<file path="src/rtl/td4_sequencer.sv">
// rtl/td4_sequencer.sv - TD4 fetch/decode/execute sequencer with PC, carry flag and ROM-timeout fault
module td4_sequencer #(
  parameter int ROM_TIMEOUT = 15
) (
  input  logic       clk,
  input  logic       rst,
  input  logic       run,
  input  logic       step,
  output logic [3:0] rom_addr,
  output logic       rom_req,
  input  logic       rom_ack,
  input  logic [7:0] rom_data,
  output logic [7:0] dec_op,
  output logic       dec_carry,
  input  logic [1:0] dec_sel,
  input  logic [3:0] dec_load,
  input  logic       alu_carry,
  output logic [1:0] alu_sel,
  output logic [3:0] imm,
  output logic [2:0] reg_we,
  output logic       busy,
  output logic       fault,
  output logic [7:0] instr_count
);

  localparam int CW = $clog2(ROM_TIMEOUT + 1);

  localparam logic [2:0] S_IDLE   = 3'd0;
  localparam logic [2:0] S_FETCH  = 3'd1;
  localparam logic [2:0] S_DECODE = 3'd2;
  localparam logic [2:0] S_EXEC   = 3'd3;
  localparam logic [2:0] S_FAULT  = 3'd4;

  logic [2:0]    state_q, state_d;
  logic [3:0]    pc_q, pc_d;
  logic [7:0]    ir_q, ir_d;
  logic [1:0]    sel_q, sel_d;
  logic [3:0]    load_q, load_d;
  logic          carry_q, carry_d;
  logic [CW-1:0] tmo_q, tmo_d;
  logic [7:0]    cnt_q, cnt_d;

  // Next-state and datapath update for the instruction cycle
  always_comb begin
    state_d = state_q;
    pc_d    = pc_q;
    ir_d    = ir_q;
    sel_d   = sel_q;
    load_d  = load_q;
    carry_d = carry_q;
    tmo_d   = tmo_q;
    cnt_d   = cnt_q;
    case (state_q)
      S_IDLE: begin
        if (run || step) begin
          state_d = S_FETCH;
          tmo_d   = '0;
        end
      end
      S_FETCH: begin
        // An ack arriving on the last allowed cycle still counts as a fetch.
        if (rom_ack) begin
          ir_d    = rom_data;
          state_d = S_DECODE;
        end else if (tmo_q == CW'(ROM_TIMEOUT - 1)) begin
          state_d = S_FAULT;
        end else begin
          tmo_d = tmo_q + 1'b1;
        end
      end
      S_DECODE: begin
        sel_d   = dec_sel;
        load_d  = dec_load;
        state_d = S_EXEC;
      end
      S_EXEC: begin
        carry_d = alu_carry;
        pc_d    = load_q[3] ? ir_q[3:0] : pc_q + 4'd1;
        cnt_d   = cnt_q + 8'd1;
        if (run) begin
          state_d = S_FETCH;
          tmo_d   = '0;
        end else begin
          state_d = S_IDLE;
        end
      end
      S_FAULT: state_d = S_FAULT;
      default: state_d = S_IDLE;
    endcase
  end

  // Sequencer state registers
  always_ff @(posedge clk or posedge rst) begin
    if (rst) begin
      state_q <= S_IDLE;
      pc_q    <= '0;
      ir_q    <= '0;
      sel_q   <= '0;
      load_q  <= '0;
      carry_q <= 1'b0;
      tmo_q   <= '0;
      cnt_q   <= '0;
    end else begin
      state_q <= state_d;
      pc_q    <= pc_d;
      ir_q    <= ir_d;
      sel_q   <= sel_d;
      load_q  <= load_d;
      carry_q <= carry_d;
      tmo_q   <= tmo_d;
      cnt_q   <= cnt_d;
    end
  end

  // Output decode; decoder inputs come straight from flops so they never glitch
  always_comb begin
    rom_addr    = pc_q;
    rom_req     = (state_q == S_FETCH);
    dec_op      = ir_q;
    dec_carry   = carry_q;
    alu_sel     = sel_q;
    imm         = ir_q[3:0];
    reg_we      = (state_q == S_EXEC) ? load_q[2:0] : 3'b000;
    busy        = (state_q == S_FETCH) || (state_q == S_DECODE) || (state_q == S_EXEC);
    fault       = (state_q == S_FAULT);
    instr_count = cnt_q;
  end

endmodule

</file>
<file path="config.mk">
export PLATFORM = ihp-sg13g2
export DESIGN_NAME = td4_sequencer
export DESIGN_NICKNAME = d
export VERILOG_FILES = /design/src/rtl/td4_sequencer.sv
export SDC_FILE = /design/constraint.sdc
export NUM_CORES = 1
export LEC_CHECK = 0
export BUFFER_PORTS_ARGS = -buffer_cell sg13g2_buf_2
export CAP_MARGIN = 5
export CORE_MARGIN = 17
export CORE_UTILIZATION = 55
export DETAILED_ROUTE_END_ITERATION = 8
export PLACE_DENSITY = 0.94
export SYNTH_ARGS = -nofsm -noshare
export SYNTH_HDL_FRONTEND = slang
export SYNTH_SLANG_ARGS = --single-unit
</file>
<file path="constraint.sdc">
create_clock -name clk -period 2 [get_ports clk]
set_clock_uncertainty 0.2 [all_clocks]
set_input_delay 0.2 -clock clk [delete_from_list [all_inputs] [get_ports clk]]
set_output_delay 0.2 -clock clk [all_outputs]
set_load 0.005 [all_outputs]
</file>
==> results of run 1 <==
[worst max-delay path, cell delays in order, from the launching register on]
cell and delay, ns:
dfrbpq_1 0.18, buf_1 0.14, nand2b_2 0.21, nor2_1 0.25, and2_1 0.15, buf_2 0.08
[registers in the layout (all words and copies together) (netlist names)]
register	flops
alu_sel	2
state_q	3
tmo_q	4
rom_addr	4
load_q	4
dec_carry	1
dec_op	8
instr_count	8
[routing by layer]
metal | share of wire | global-route usage | vias up
Metal5 | 0 | 0 | -
Metal4 | 0.071 | 0.007321 | 0
Metal3 | 0.35 | 0.1031 | 74
Metal2 | 0.58 | 0.2442 | 631
Metal1 | - | - | 692
[cell families after synthesis]
| kind of cell | count (synthesis) |
|---|---|
| buf+inv | 13 |
| simple gates | 54 |
| xor+xnor | 8 |
| flops | 34 |
| mux | 14 |
| compound gates | 25 |
[power by group]
group	switching, W	internal, W
logic	0.0000200	0.0000297
registers	0.000000296	0.000911
clock network	0.000173	0.000174
[repair_timing]
item,CTS,global route
endpoints found under the hold margin,16,0
hold buffers,16,0
endpoints found under the setup margin,0,0
[cells in the mapped netlist (all sizes together)]
| cell type | number |
|---|---|
| inv | 5 |
| and2 | 5 |
| or3 | 3 |
| nor2 | 14 |
| a22oi | 3 |
| a21oi | 11 |
| nand2 | 15 |
| nand3 | 5 |
| xor2 | 3 |
| a221oi | 2 |
| nor4 | 1 |
| nor2b | 2 |
| mux2 | 14 |
| o21ai | 8 |
| or2 | 2 |
| dfrbpq | 34 |
| a21o | 1 |
| nor3 | 3 |
| xnor2 | 5 |
| nand2b | 2 |
| nand3b | 2 |
| buf | 8 |
[cell type report]
| class | count | share of cell area |
|---|---|---|
| inverters | 5 | 0.007260 |
| flip-flops and latches | 34 | 0.4443 |
| clock inverters | 6 | 0.008712 |
| clock buffers | 9 | 0.03485 |
| multi-input cells | 101 | 0.2957 |
| repair buffers | 75 | 0.2091 |
[final timing paths]
check,from,endpoint,slack (ns),depth (start not counted)
worst max-delay path,state_q[2],reg_we[2],0.37,5
worst min-delay path,step,state_q[0],0.007,3
worst max register to register,state_q[1],rom_addr[2],0.50,6
worst min register to register,instr_count[4],instr_count[4],0.09,1
max in group asynchronous,rst,rom_addr[2],0.96,4
min in group asynchronous,rst,tmo_q[0],0.13,2
[metrics by stage]
stage	worst slack, ns	util	instances	power (W)
6_report	0.3657	0.7652	230	0.001308
5_1_grt	0.2564	0.7652	230	0.001343
4_1_cts	0.3860	0.7652	230	0.001307
3_5_place_dp	0.5508	0.6785	199	0.0009519
3_3_place_gp	0.7005	0.6785	199	0.0009503
2_1_floorplan	0.8025	-	148	0.0009330
==> results.sh, run 1 <==
export IMPL_coreArea_sq_um=4899
export IMPL_grt_overflow=0
export IMPL_start_util=0.5922
export IMPL_io_pins=53
export IMPL_cts_resized=0
export IMPL_htreeDepth=3
export IMPL_place_congestion=0.5298
export IMPL_wl_mm=6.363
export IMPL_setup_tns_ns=0
export IMPL_antenna_found_initial=0
export IMPL_muxShareOfSynthArea=0.08756
export IMPL_slew_violations=0
export IMPL_drv_fanout=0
export IMPL_num_vias=1397
export IMPL_synth_nets=168
export IMPL_final_fill_count=194
export IMPL_synth_cell_types=29
export IMPL_root_buffer="buf_4"
export IMPL_synth_top_area_frac=0.5741
export IMPL_hpwl_mm=4.693
export IMPL_path_class="reg2out"
export IMPL_syn_inst=148
export IMPL_syn_mean_instance_area_sq_um=19.60
export IMPL_synth_compound_area_share=0.08502
export IMPL_cp_max_fo=8
export IMPL_synth_simple_area_share=0.1695
export IMPL_hold_ws_ns=0.006965
export IMPL_peakVddDrop_mv=3.198
export IMPL_die_area_sq_um=11370
export IMPL_maxSlewHeadroom=0.8448
export IMPL_synthTopCellsByArea="dfrbpq_1, mux2_1, nand2_1"
export IMPL_grt_pass1_vias=1396
export IMPL_multiInputGateArea_sq_um=1109
export IMPL_status="complete, no violations"
export IMPL_diodes=0
export IMPL_worst_pin_slew_ns=0.3892
export IMPL_dr_wl_metal4_um=454
export IMPL_setup_viol=0
export IMPL_wl_metal3_mm=2.249
export IMPL_clk_latency_ns=0.22
export IMPL_die_y_um=106.6
export IMPL_hold_viol_final=0
export IMPL_detail_route_antenna_nets=0
export IMPL_final_nets=246
export IMPL_drcViolationCount=0
export IMPL_clockBufferDepth=2
export IMPL_worstPathArrival_ns=1.23
export IMPL_path_clk_slew_ns=0.04
export IMPL_seq_area_sq_um=1666
export IMPL_p_per_area_nw_per_um2=348.9
export IMPL_place_area_sq_um=3324
export IMPL_die_w_um=106.6
export IMPL_postCtsSetupRepairBufs=0
export IMPL_drive_gt1_frac=0.2913
export IMPL_dr_pass1_iters=4
export IMPL_cts_tree="built"
export IMPL_layout_commonest_cell="buf_2"
export IMPL_grt_pass1_wl_mm=10.05
export IMPL_hold_class="in2reg"
export IMPL_required_ns=1.60
export IMPL_worstSetupEndpointType="primary output"
export IMPL_grt_max_degree=9
export IMPL_rsz0062_at_grt="false"
export IMPL_fmax_ghz=0.6119
export IMPL_row_count=18
export IMPL_track_usage=0.08389
export IMPL_critPathLaunchType="register"
export IMPL_synth_area_sq_um=2901
export IMPL_vias_per_cell=6.074
export IMPL_wl_metal2_mm=3.659
export IMPL_wl_per_cell_um=27.67
export IMPL_p_leak_nw=102.6
export IMPL_post_route_period_util=0.8171
export IMPL_cap_viol_max_count=0
export IMPL_io_buffers=52
export IMPL_cts_buffers=9
export IMPL_final_cell_area_sq_um=3749
export IMPL_cts_sinks=34
export IMPL_synth_top_area_cell="dfrbpq_1"
export IMPL_ys_seq_elements=34
export IMPL_ys_seq_area_frac=0.5741
export IMPL_yosys_warnings=1
export IMPL_tap_cells=0
export IMPL_final_cell_mix="buf_2, dfrbpq_1, dlygate4sd3_1"
export IMPL_synth_xor_area_share=0.04003
export IMPL_drt_iter0_drc=128
export IMPL_fin_crit_ns=1.634
export IMPL_synth_comb_area_leader="simple AND/OR/NAND/NOR gates"
export IMPL_synthToLayoutAreaGrowth_pct=29.21
No activity file was read; power rests on OpenSTA's default activity.
==> inputs of run 2 (changes only) <==
Settings changed: CORE_UTILIZATION 55 to 46, PLACE_DENSITY 0.94 to 0.84.
Clock period 2 ns to 1.5 ns, I/O delays scaled along.
==> run 2 against run 1 <==
Net effect: total power rose by 33%; critical path depth decreased by 1; flip-flop and latch count unchanged; non-clock buffer count up 4; design area up 1.6%; worst setup slack got worse by 0.21 ns; worst hold slack better by 0.048 ns; via count shrank 5.2%; first-iteration DRC count shrank 29%; clock power up 31%; sequential share of layout area fell by 0.67 points; cell count up 1.7%; critical endpoint is now reg_we[1]; highest routed layer is now Metal5.
==> results.sh, run 2 (synthesis results as in run 1) <==
export IMPL_critical_path_max_stage_delay_ns=0.25
export IMPL_cts_sinks=34
export IMPL_hold_viol_final=0
export IMPL_worst_pin_slew_ns=0.3339
export IMPL_die_w_um=113.4
export IMPL_root_buffer="buf_4"
export IMPL_row_count=20
export IMPL_rsz0062_at_grt="false"
export IMPL_dr_pass1_iters=4
export IMPL_drv_fanout=0
export IMPL_detail_route_antenna_nets=0
export IMPL_post_route_period_util=0.8965
export IMPL_r2r_cells=5
export IMPL_start_util=0.4875
export IMPL_io_pins=53
export IMPL_setup_tns_ns=0
export IMPL_peakVddDrop_mv=3.247
export IMPL_cts_tree="built"
export IMPL_fin_crit_ns=1.345
export IMPL_p_per_area_nw_per_um2=456.9
export IMPL_drcViolationCount=0
export IMPL_layout_commonest_cell="buf_2"
export IMPL_worst_path_buf_inv=1
export IMPL_vias_per_cell=5.658
export IMPL_track_usage=0.06896
export IMPL_grt_overflow=0
export IMPL_hpwl_mm=4.285
export IMPL_p_total_w=0.001741
export IMPL_antenna_found_initial=0
export IMPL_final_cells=234
export IMPL_worstSetupEndpointType="primary output"
export IMPL_final_fill_count=295
export IMPL_hold_class="in2async"
export IMPL_grt_max_degree=9
export IMPL_p_leak_nw=161.4
export IMPL_die_y_um=113.4
export IMPL_final_cell_mix="buf_2, dfrbpq_1, dlygate4sd3_1"
export IMPL_cp_max_fo=8
export IMPL_num_vias=1324
export IMPL_synthToLayoutAreaGrowth_pct=31.33
export IMPL_cap_viol_max_count=0
export IMPL_grt_pass1_vias=1392
export IMPL_cts_buffers=9
export IMPL_path_clk_slew_ns=0.04
export IMPL_dr_wl_metal4_um=115
export IMPL_final_nets=250
export IMPL_final_cell_area_sq_um=3810
export IMPL_regToRegSetupSlack_ns=0.23
export IMPL_wl_metal3_mm=2.387
export IMPL_diodes=0
export IMPL_die_area_sq_um=12860
export IMPL_maxSlewHeadroom=0.8669
export IMPL_worstPathArrival_ns=0.99
export IMPL_wl_per_cell_um=26.36
export IMPL_grt_pass1_wl_mm=9.381
export IMPL_coreArea_sq_um=5951
export IMPL_crit_family="simple AND/OR/NAND/NOR gates"
export IMPL_wl_metal2_mm=3.643
export IMPL_io_buffers=52
export IMPL_status="complete, no violations"
export IMPL_place_area_sq_um=3331
export IMPL_clk_latency_ns=0.22
export IMPL_setup_viol=0
export IMPL_path_class="reg2out"
export IMPL_drive_gt1_frac=0.2949
export IMPL_slew_violations=0
export IMPL_wl_mm=6.168
export IMPL_slowest_stage="dfrbpq_2"
export IMPL_cp_cell_sequence="nand2b_2 > nor2_2 > and2_1 > buf_2"
export IMPL_place_inst=200
export IMPL_place_congestion=0.5234
export IMPL_clockBufferDepth=2
export IMPL_finish_utilization=0.6402
export IMPL_worstReg2RegStart="state_q[1]"
export IMPL_r2r_end="tmo_q[2]"
export IMPL_drt_iter0_drc=91
export IMPL_tap_cells=0
export IMPL_htreeDepth=3
export IMPL_fmax_ghz=0.7436
export IMPL_required_ns=1.15
export IMPL_critPathLaunchType="register"
-- run 2: changes by cell type in the layout (fill, tap and decap cells not counted) --
cell,change
nor2_1,-1
nor2_2,+1
dlygate4sd3_1,+3
dfrbpq_1,-1
dfrbpq_2,+1
buf_1,+1
-- run 2: worst reg2reg max path, stage delays in order, from the launching register on --
cell	delay, ns
dfrbpq_1	0.23
buf_1	0.13
nor2_2	0.10
a22oi_1	0.21
or3_1	0.19
a21oi_1	0.08
-- run 2: per-layer routing --
metal | global-route usage | part of all wire | vias to the layer above
Metal5 | 0 | 0.0036 | -
Metal4 | 0 | 0.019 | 3
Metal1 | - | - | 696
Metal2 | 0.1928 | 0.59 | 601
Metal3 | 0.09487 | 0.39 | 24
-- run 2: how the worst max path moves through the flow --
stage | start | end | slack, ns | cells after the start
after floorplan | rst | alu_sel[0] | 0.35 | 1
after detailed placement | state_q[0] | rom_addr[2] | 0.19 | 4
final | state_q[0] | reg_we[1] | 0.16 | 4
after CTS | state_q[0] | reg_we[2] | 0.08 | 4
after global routing | state_q[0] | reg_we[1] | 0.07 | 4
after global placement | state_q[0] | rom_addr[2] | 0.23 | 4
-- run 2: through the flow --
| stage | setup slack (ns) | hold WS, ns |
|---|---|---|
| after floorplan | 0.3525 | 0.04557 |
| after global placement | 0.2318 | 0.06988 |
| after detailed placement | 0.1852 | 0.08573 |
| after CTS | 0.07916 | 0.05060 |
| after global routing | 0.06894 | 0.05563 |
| final | 0.1552 | 0.05456 |
-- run 2: repair_timing --
action | in CTS | in global routing
endpoints found under the setup margin | 1 | 3
resized for setup | 1 | 1
hold buffers | 19 | 0
hold endpoints to repair | 18 | 0
gates cloned | 0 | 0
setup buffers | 0 | 0
-- run 2: where the power goes --
part / switching [W] / internal [W]
Sequential: 0.000000459 / 0.00122
Clock: 0.000222 / 0.000232
Combinational: 0.0000271 / 0.0000441
-- run 2: final cells by class --
cell class	instances	area, sq um	area share
Sequential cell	34	1667	0.4376
Timing Repair Buffer	79	840.1	0.2205
Multi-Input combinational cell	101	1112	0.2919
Inverter	5	27.22	0.007143
Clock inverter	6	32.66	0.008571
Clock buffer	9	130.6	0.03429
==> inputs of run 3 (changes only) <==
==> constraint.sdc (replaced) <==
create_clock -name clk -period 1.5 [get_ports clk]
set_clock_uncertainty 0.2 [all_clocks]
set_input_delay 0.3 -clock clk [delete_from_list [all_inputs] [get_ports clk]]
set_output_delay 0.3 -clock clk [all_outputs]
set_load 0.005 [all_outputs]
==> run 3 against run 2 <==
Net effect: total power decreased by 2.1%; clock power fell by 2%; critical endpoint is now reg_we[2]; worst setup slack worse by 0.067 ns; critical path type unchanged; die area unchanged; global-route usage decreased by 1.1 points.
==> results.sh, run 3 (synthesis results as in run 1) <==
export IMPL_worst_pin_slew_ns=0.3127
export IMPL_fin_crit_ns=1.412
export IMPL_cts_hold_buf=0
export IMPL_regToRegSetupSlack_ns=0.18
export IMPL_hold_viol_final=0
export IMPL_cts_buffers=9
export IMPL_io_buffers=52
export IMPL_rsz0062_at_grt="false"
export IMPL_track_usage=0.05802
export IMPL_grt_pass1_wl_mm=7.992
export IMPL_p_total_w=0.001705
export IMPL_die_w_um=113.4
export IMPL_grt_max_degree=9
export IMPL_io_pins=53
export IMPL_clkPwrFrac=0.262
export IMPL_status="complete, no violations"
export IMPL_hpwl_mm=4.208
export IMPL_start_util=0.4875
export IMPL_p_per_area_nw_per_um2=482.8
export IMPL_power_frac_comb=0.024
export IMPL_place_area_sq_um=3355
export IMPL_coreArea_sq_um=5951
export IMPL_antenna_found_initial=0
export IMPL_cp_cell_sequence="nand2b_2 > nor2_2 > and2_1 > buf_2"
export IMPL_grt_overflow=0
export IMPL_startpoint="state_q[0]"
export IMPL_final_cell_mix="buf_2, dfrbpq_1, mux2_1, nand2_1"
export IMPL_drive_gt1_frac=0.3257
export IMPL_hold_class="in2reg"
export IMPL_critical_path_max_stage_delay_ns=0.24
export IMPL_diodes=0
export IMPL_tap_cells=0
export IMPL_pwr_share_seq=0.714
export IMPL_required_ns=1.00
export IMPL_cts_tree="built"
export IMPL_path_class="reg2out"
export IMPL_htreeDepth=3
export IMPL_post_route_period_util=0.9413
export IMPL_cap_viol_max_count=0
export IMPL_cp_max_fo=8
export IMPL_clockBufferDepth=2
export IMPL_root_buffer="buf_4"
export IMPL_wl_per_cell_um=23.89
export IMPL_clk_latency_ns=0.22
export IMPL_layout_commonest_cell="buf_2"
export IMPL_power_switching_w=0.0002376
export IMPL_num_vias=1191
export IMPL_row_count=20
export IMPL_drcViolationCount=0
export IMPL_place_congestion=0.5241
export IMPL_worstReg2RegStart="state_q[2]"
export IMPL_die_area_sq_um=12860
export IMPL_critPathLaunchType="register"
export IMPL_wl_mm=5.209
export IMPL_die_y_um=113.4
export IMPL_vias_per_cell=5.463
export IMPL_slowest_stage="dfrbpq_2"
export IMPL_final_nets=234
export IMPL_synthToLayoutAreaGrowth_pct=21.70
export IMPL_hold_ws_ns=0.04795
export IMPL_min_from="dec_load[3]"
export IMPL_detail_route_antenna_nets=0
export IMPL_cts_sinks=34
export IMPL_maxSlewHeadroom=0.8753
export IMPL_setup_viol=0
export IMPL_swShare=0.1394
export IMPL_dr_pass1_iters=4
export IMPL_peakVddDrop_mv=7.969
export IMPL_crit_end="reg_we[2]"
export IMPL_drv_fanout=0
export IMPL_setup_tns_ns=0
export IMPL_fmax_ghz=0.7082
export IMPL_drt_iter0_drc=40
export IMPL_p_leak_nw=172.6
export IMPL_worstSetupEndpointType="primary output"
export IMPL_grt_pass1_vias=1242
export IMPL_r2r_cells=5
export IMPL_final_cell_area_sq_um=3531
export IMPL_worstPathArrival_ns=0.91
export IMPL_path_clk_slew_ns=0.04
export IMPL_slew_violations=0
export IMPL_r2r_end="instr_count[2]"
export IMPL_internal_power_w=0.001467
[run 3: cell count changes in the layout (fill, tap and decap cells not counted)]
cell / delta
buf_1: +1
buf_4: +1
dlygate4sd3_1: -19
buf_2: +1
[run 3: what timing repair did]
item / 4_1_cts / 5_1_grt
setup endpoints to repair: 3 / 3
cloned: 0 / 0
resized for setup: 2 / 0
setup buffers: 0 / 1
pin swaps: 0 / 1
[run 3: layout make-up]
type / count / area (sq um)
fill: 301 / 2420
multi-input combinational: 101 / 1112
clock inverter: 6 / 32.66
timing repair buffer: 63 / 560.7
clock buffer: 9 / 130.6
inverter: 5 / 27.22
sequential: 34 / 1667
[run 3: worst min path at each step]
stage / to / slack (ns) / cells after the start
4_1_cts: load_q[3] / 0.04 / 3
5_1_grt: load_q[3] / 0.03 / 3
6_report: load_q[3] / 0.05 / 3
3_3_place_gp: instr_count[7] / 0.07 / 1
2_1_floorplan: instr_count[7] / 0.07 / 1
3_5_place_dp: instr_count[7] / 0.08 / 1
[run 3: worst max-delay path, delay by kind of cell (launching register included)]
kind	cells	cell delay, ns
simple gates	3	0.38
flops	1	0.24
buf+inv	1	0.07
[run 3: power groups by stage]
stage | combinational [W] | sequential [W] | clock (W)
floorplan | 0.0000133 | 0.00123 | 0
global placement | 0.0000404 | 0.00123 | 0
detailed placement | 0.0000416 | 0.00123 | 0
CTS | 0.0000417 | 0.00122 | 0.000460
global route | 0.0000453 | 0.00121 | 0.000499
finish | 0.0000411 | 0.00122 | 0.000447
[run 3: stage by stage]
step | std cells | setup WS, ns | util
after detailed placement | 202 | 0.1499 | 0.5637
after global placement | 202 | 0.2019 | 0.5637
after CTS | 217 | 0.06427 | 0.5921
after global routing | 218 | 0.005346 | 0.5933
after floorplan | 148 | 0.2025 | -
final | 218 | 0.08807 | 0.5933
[run 3: routing by layer]
layer,track usage,wire (um),vias to the layer above
Metal4,0,44,0
Metal1,-,-,668
Metal3,0.09143,2176,8
Metal2,0.1470,2987,515
Metal5,0,0,-
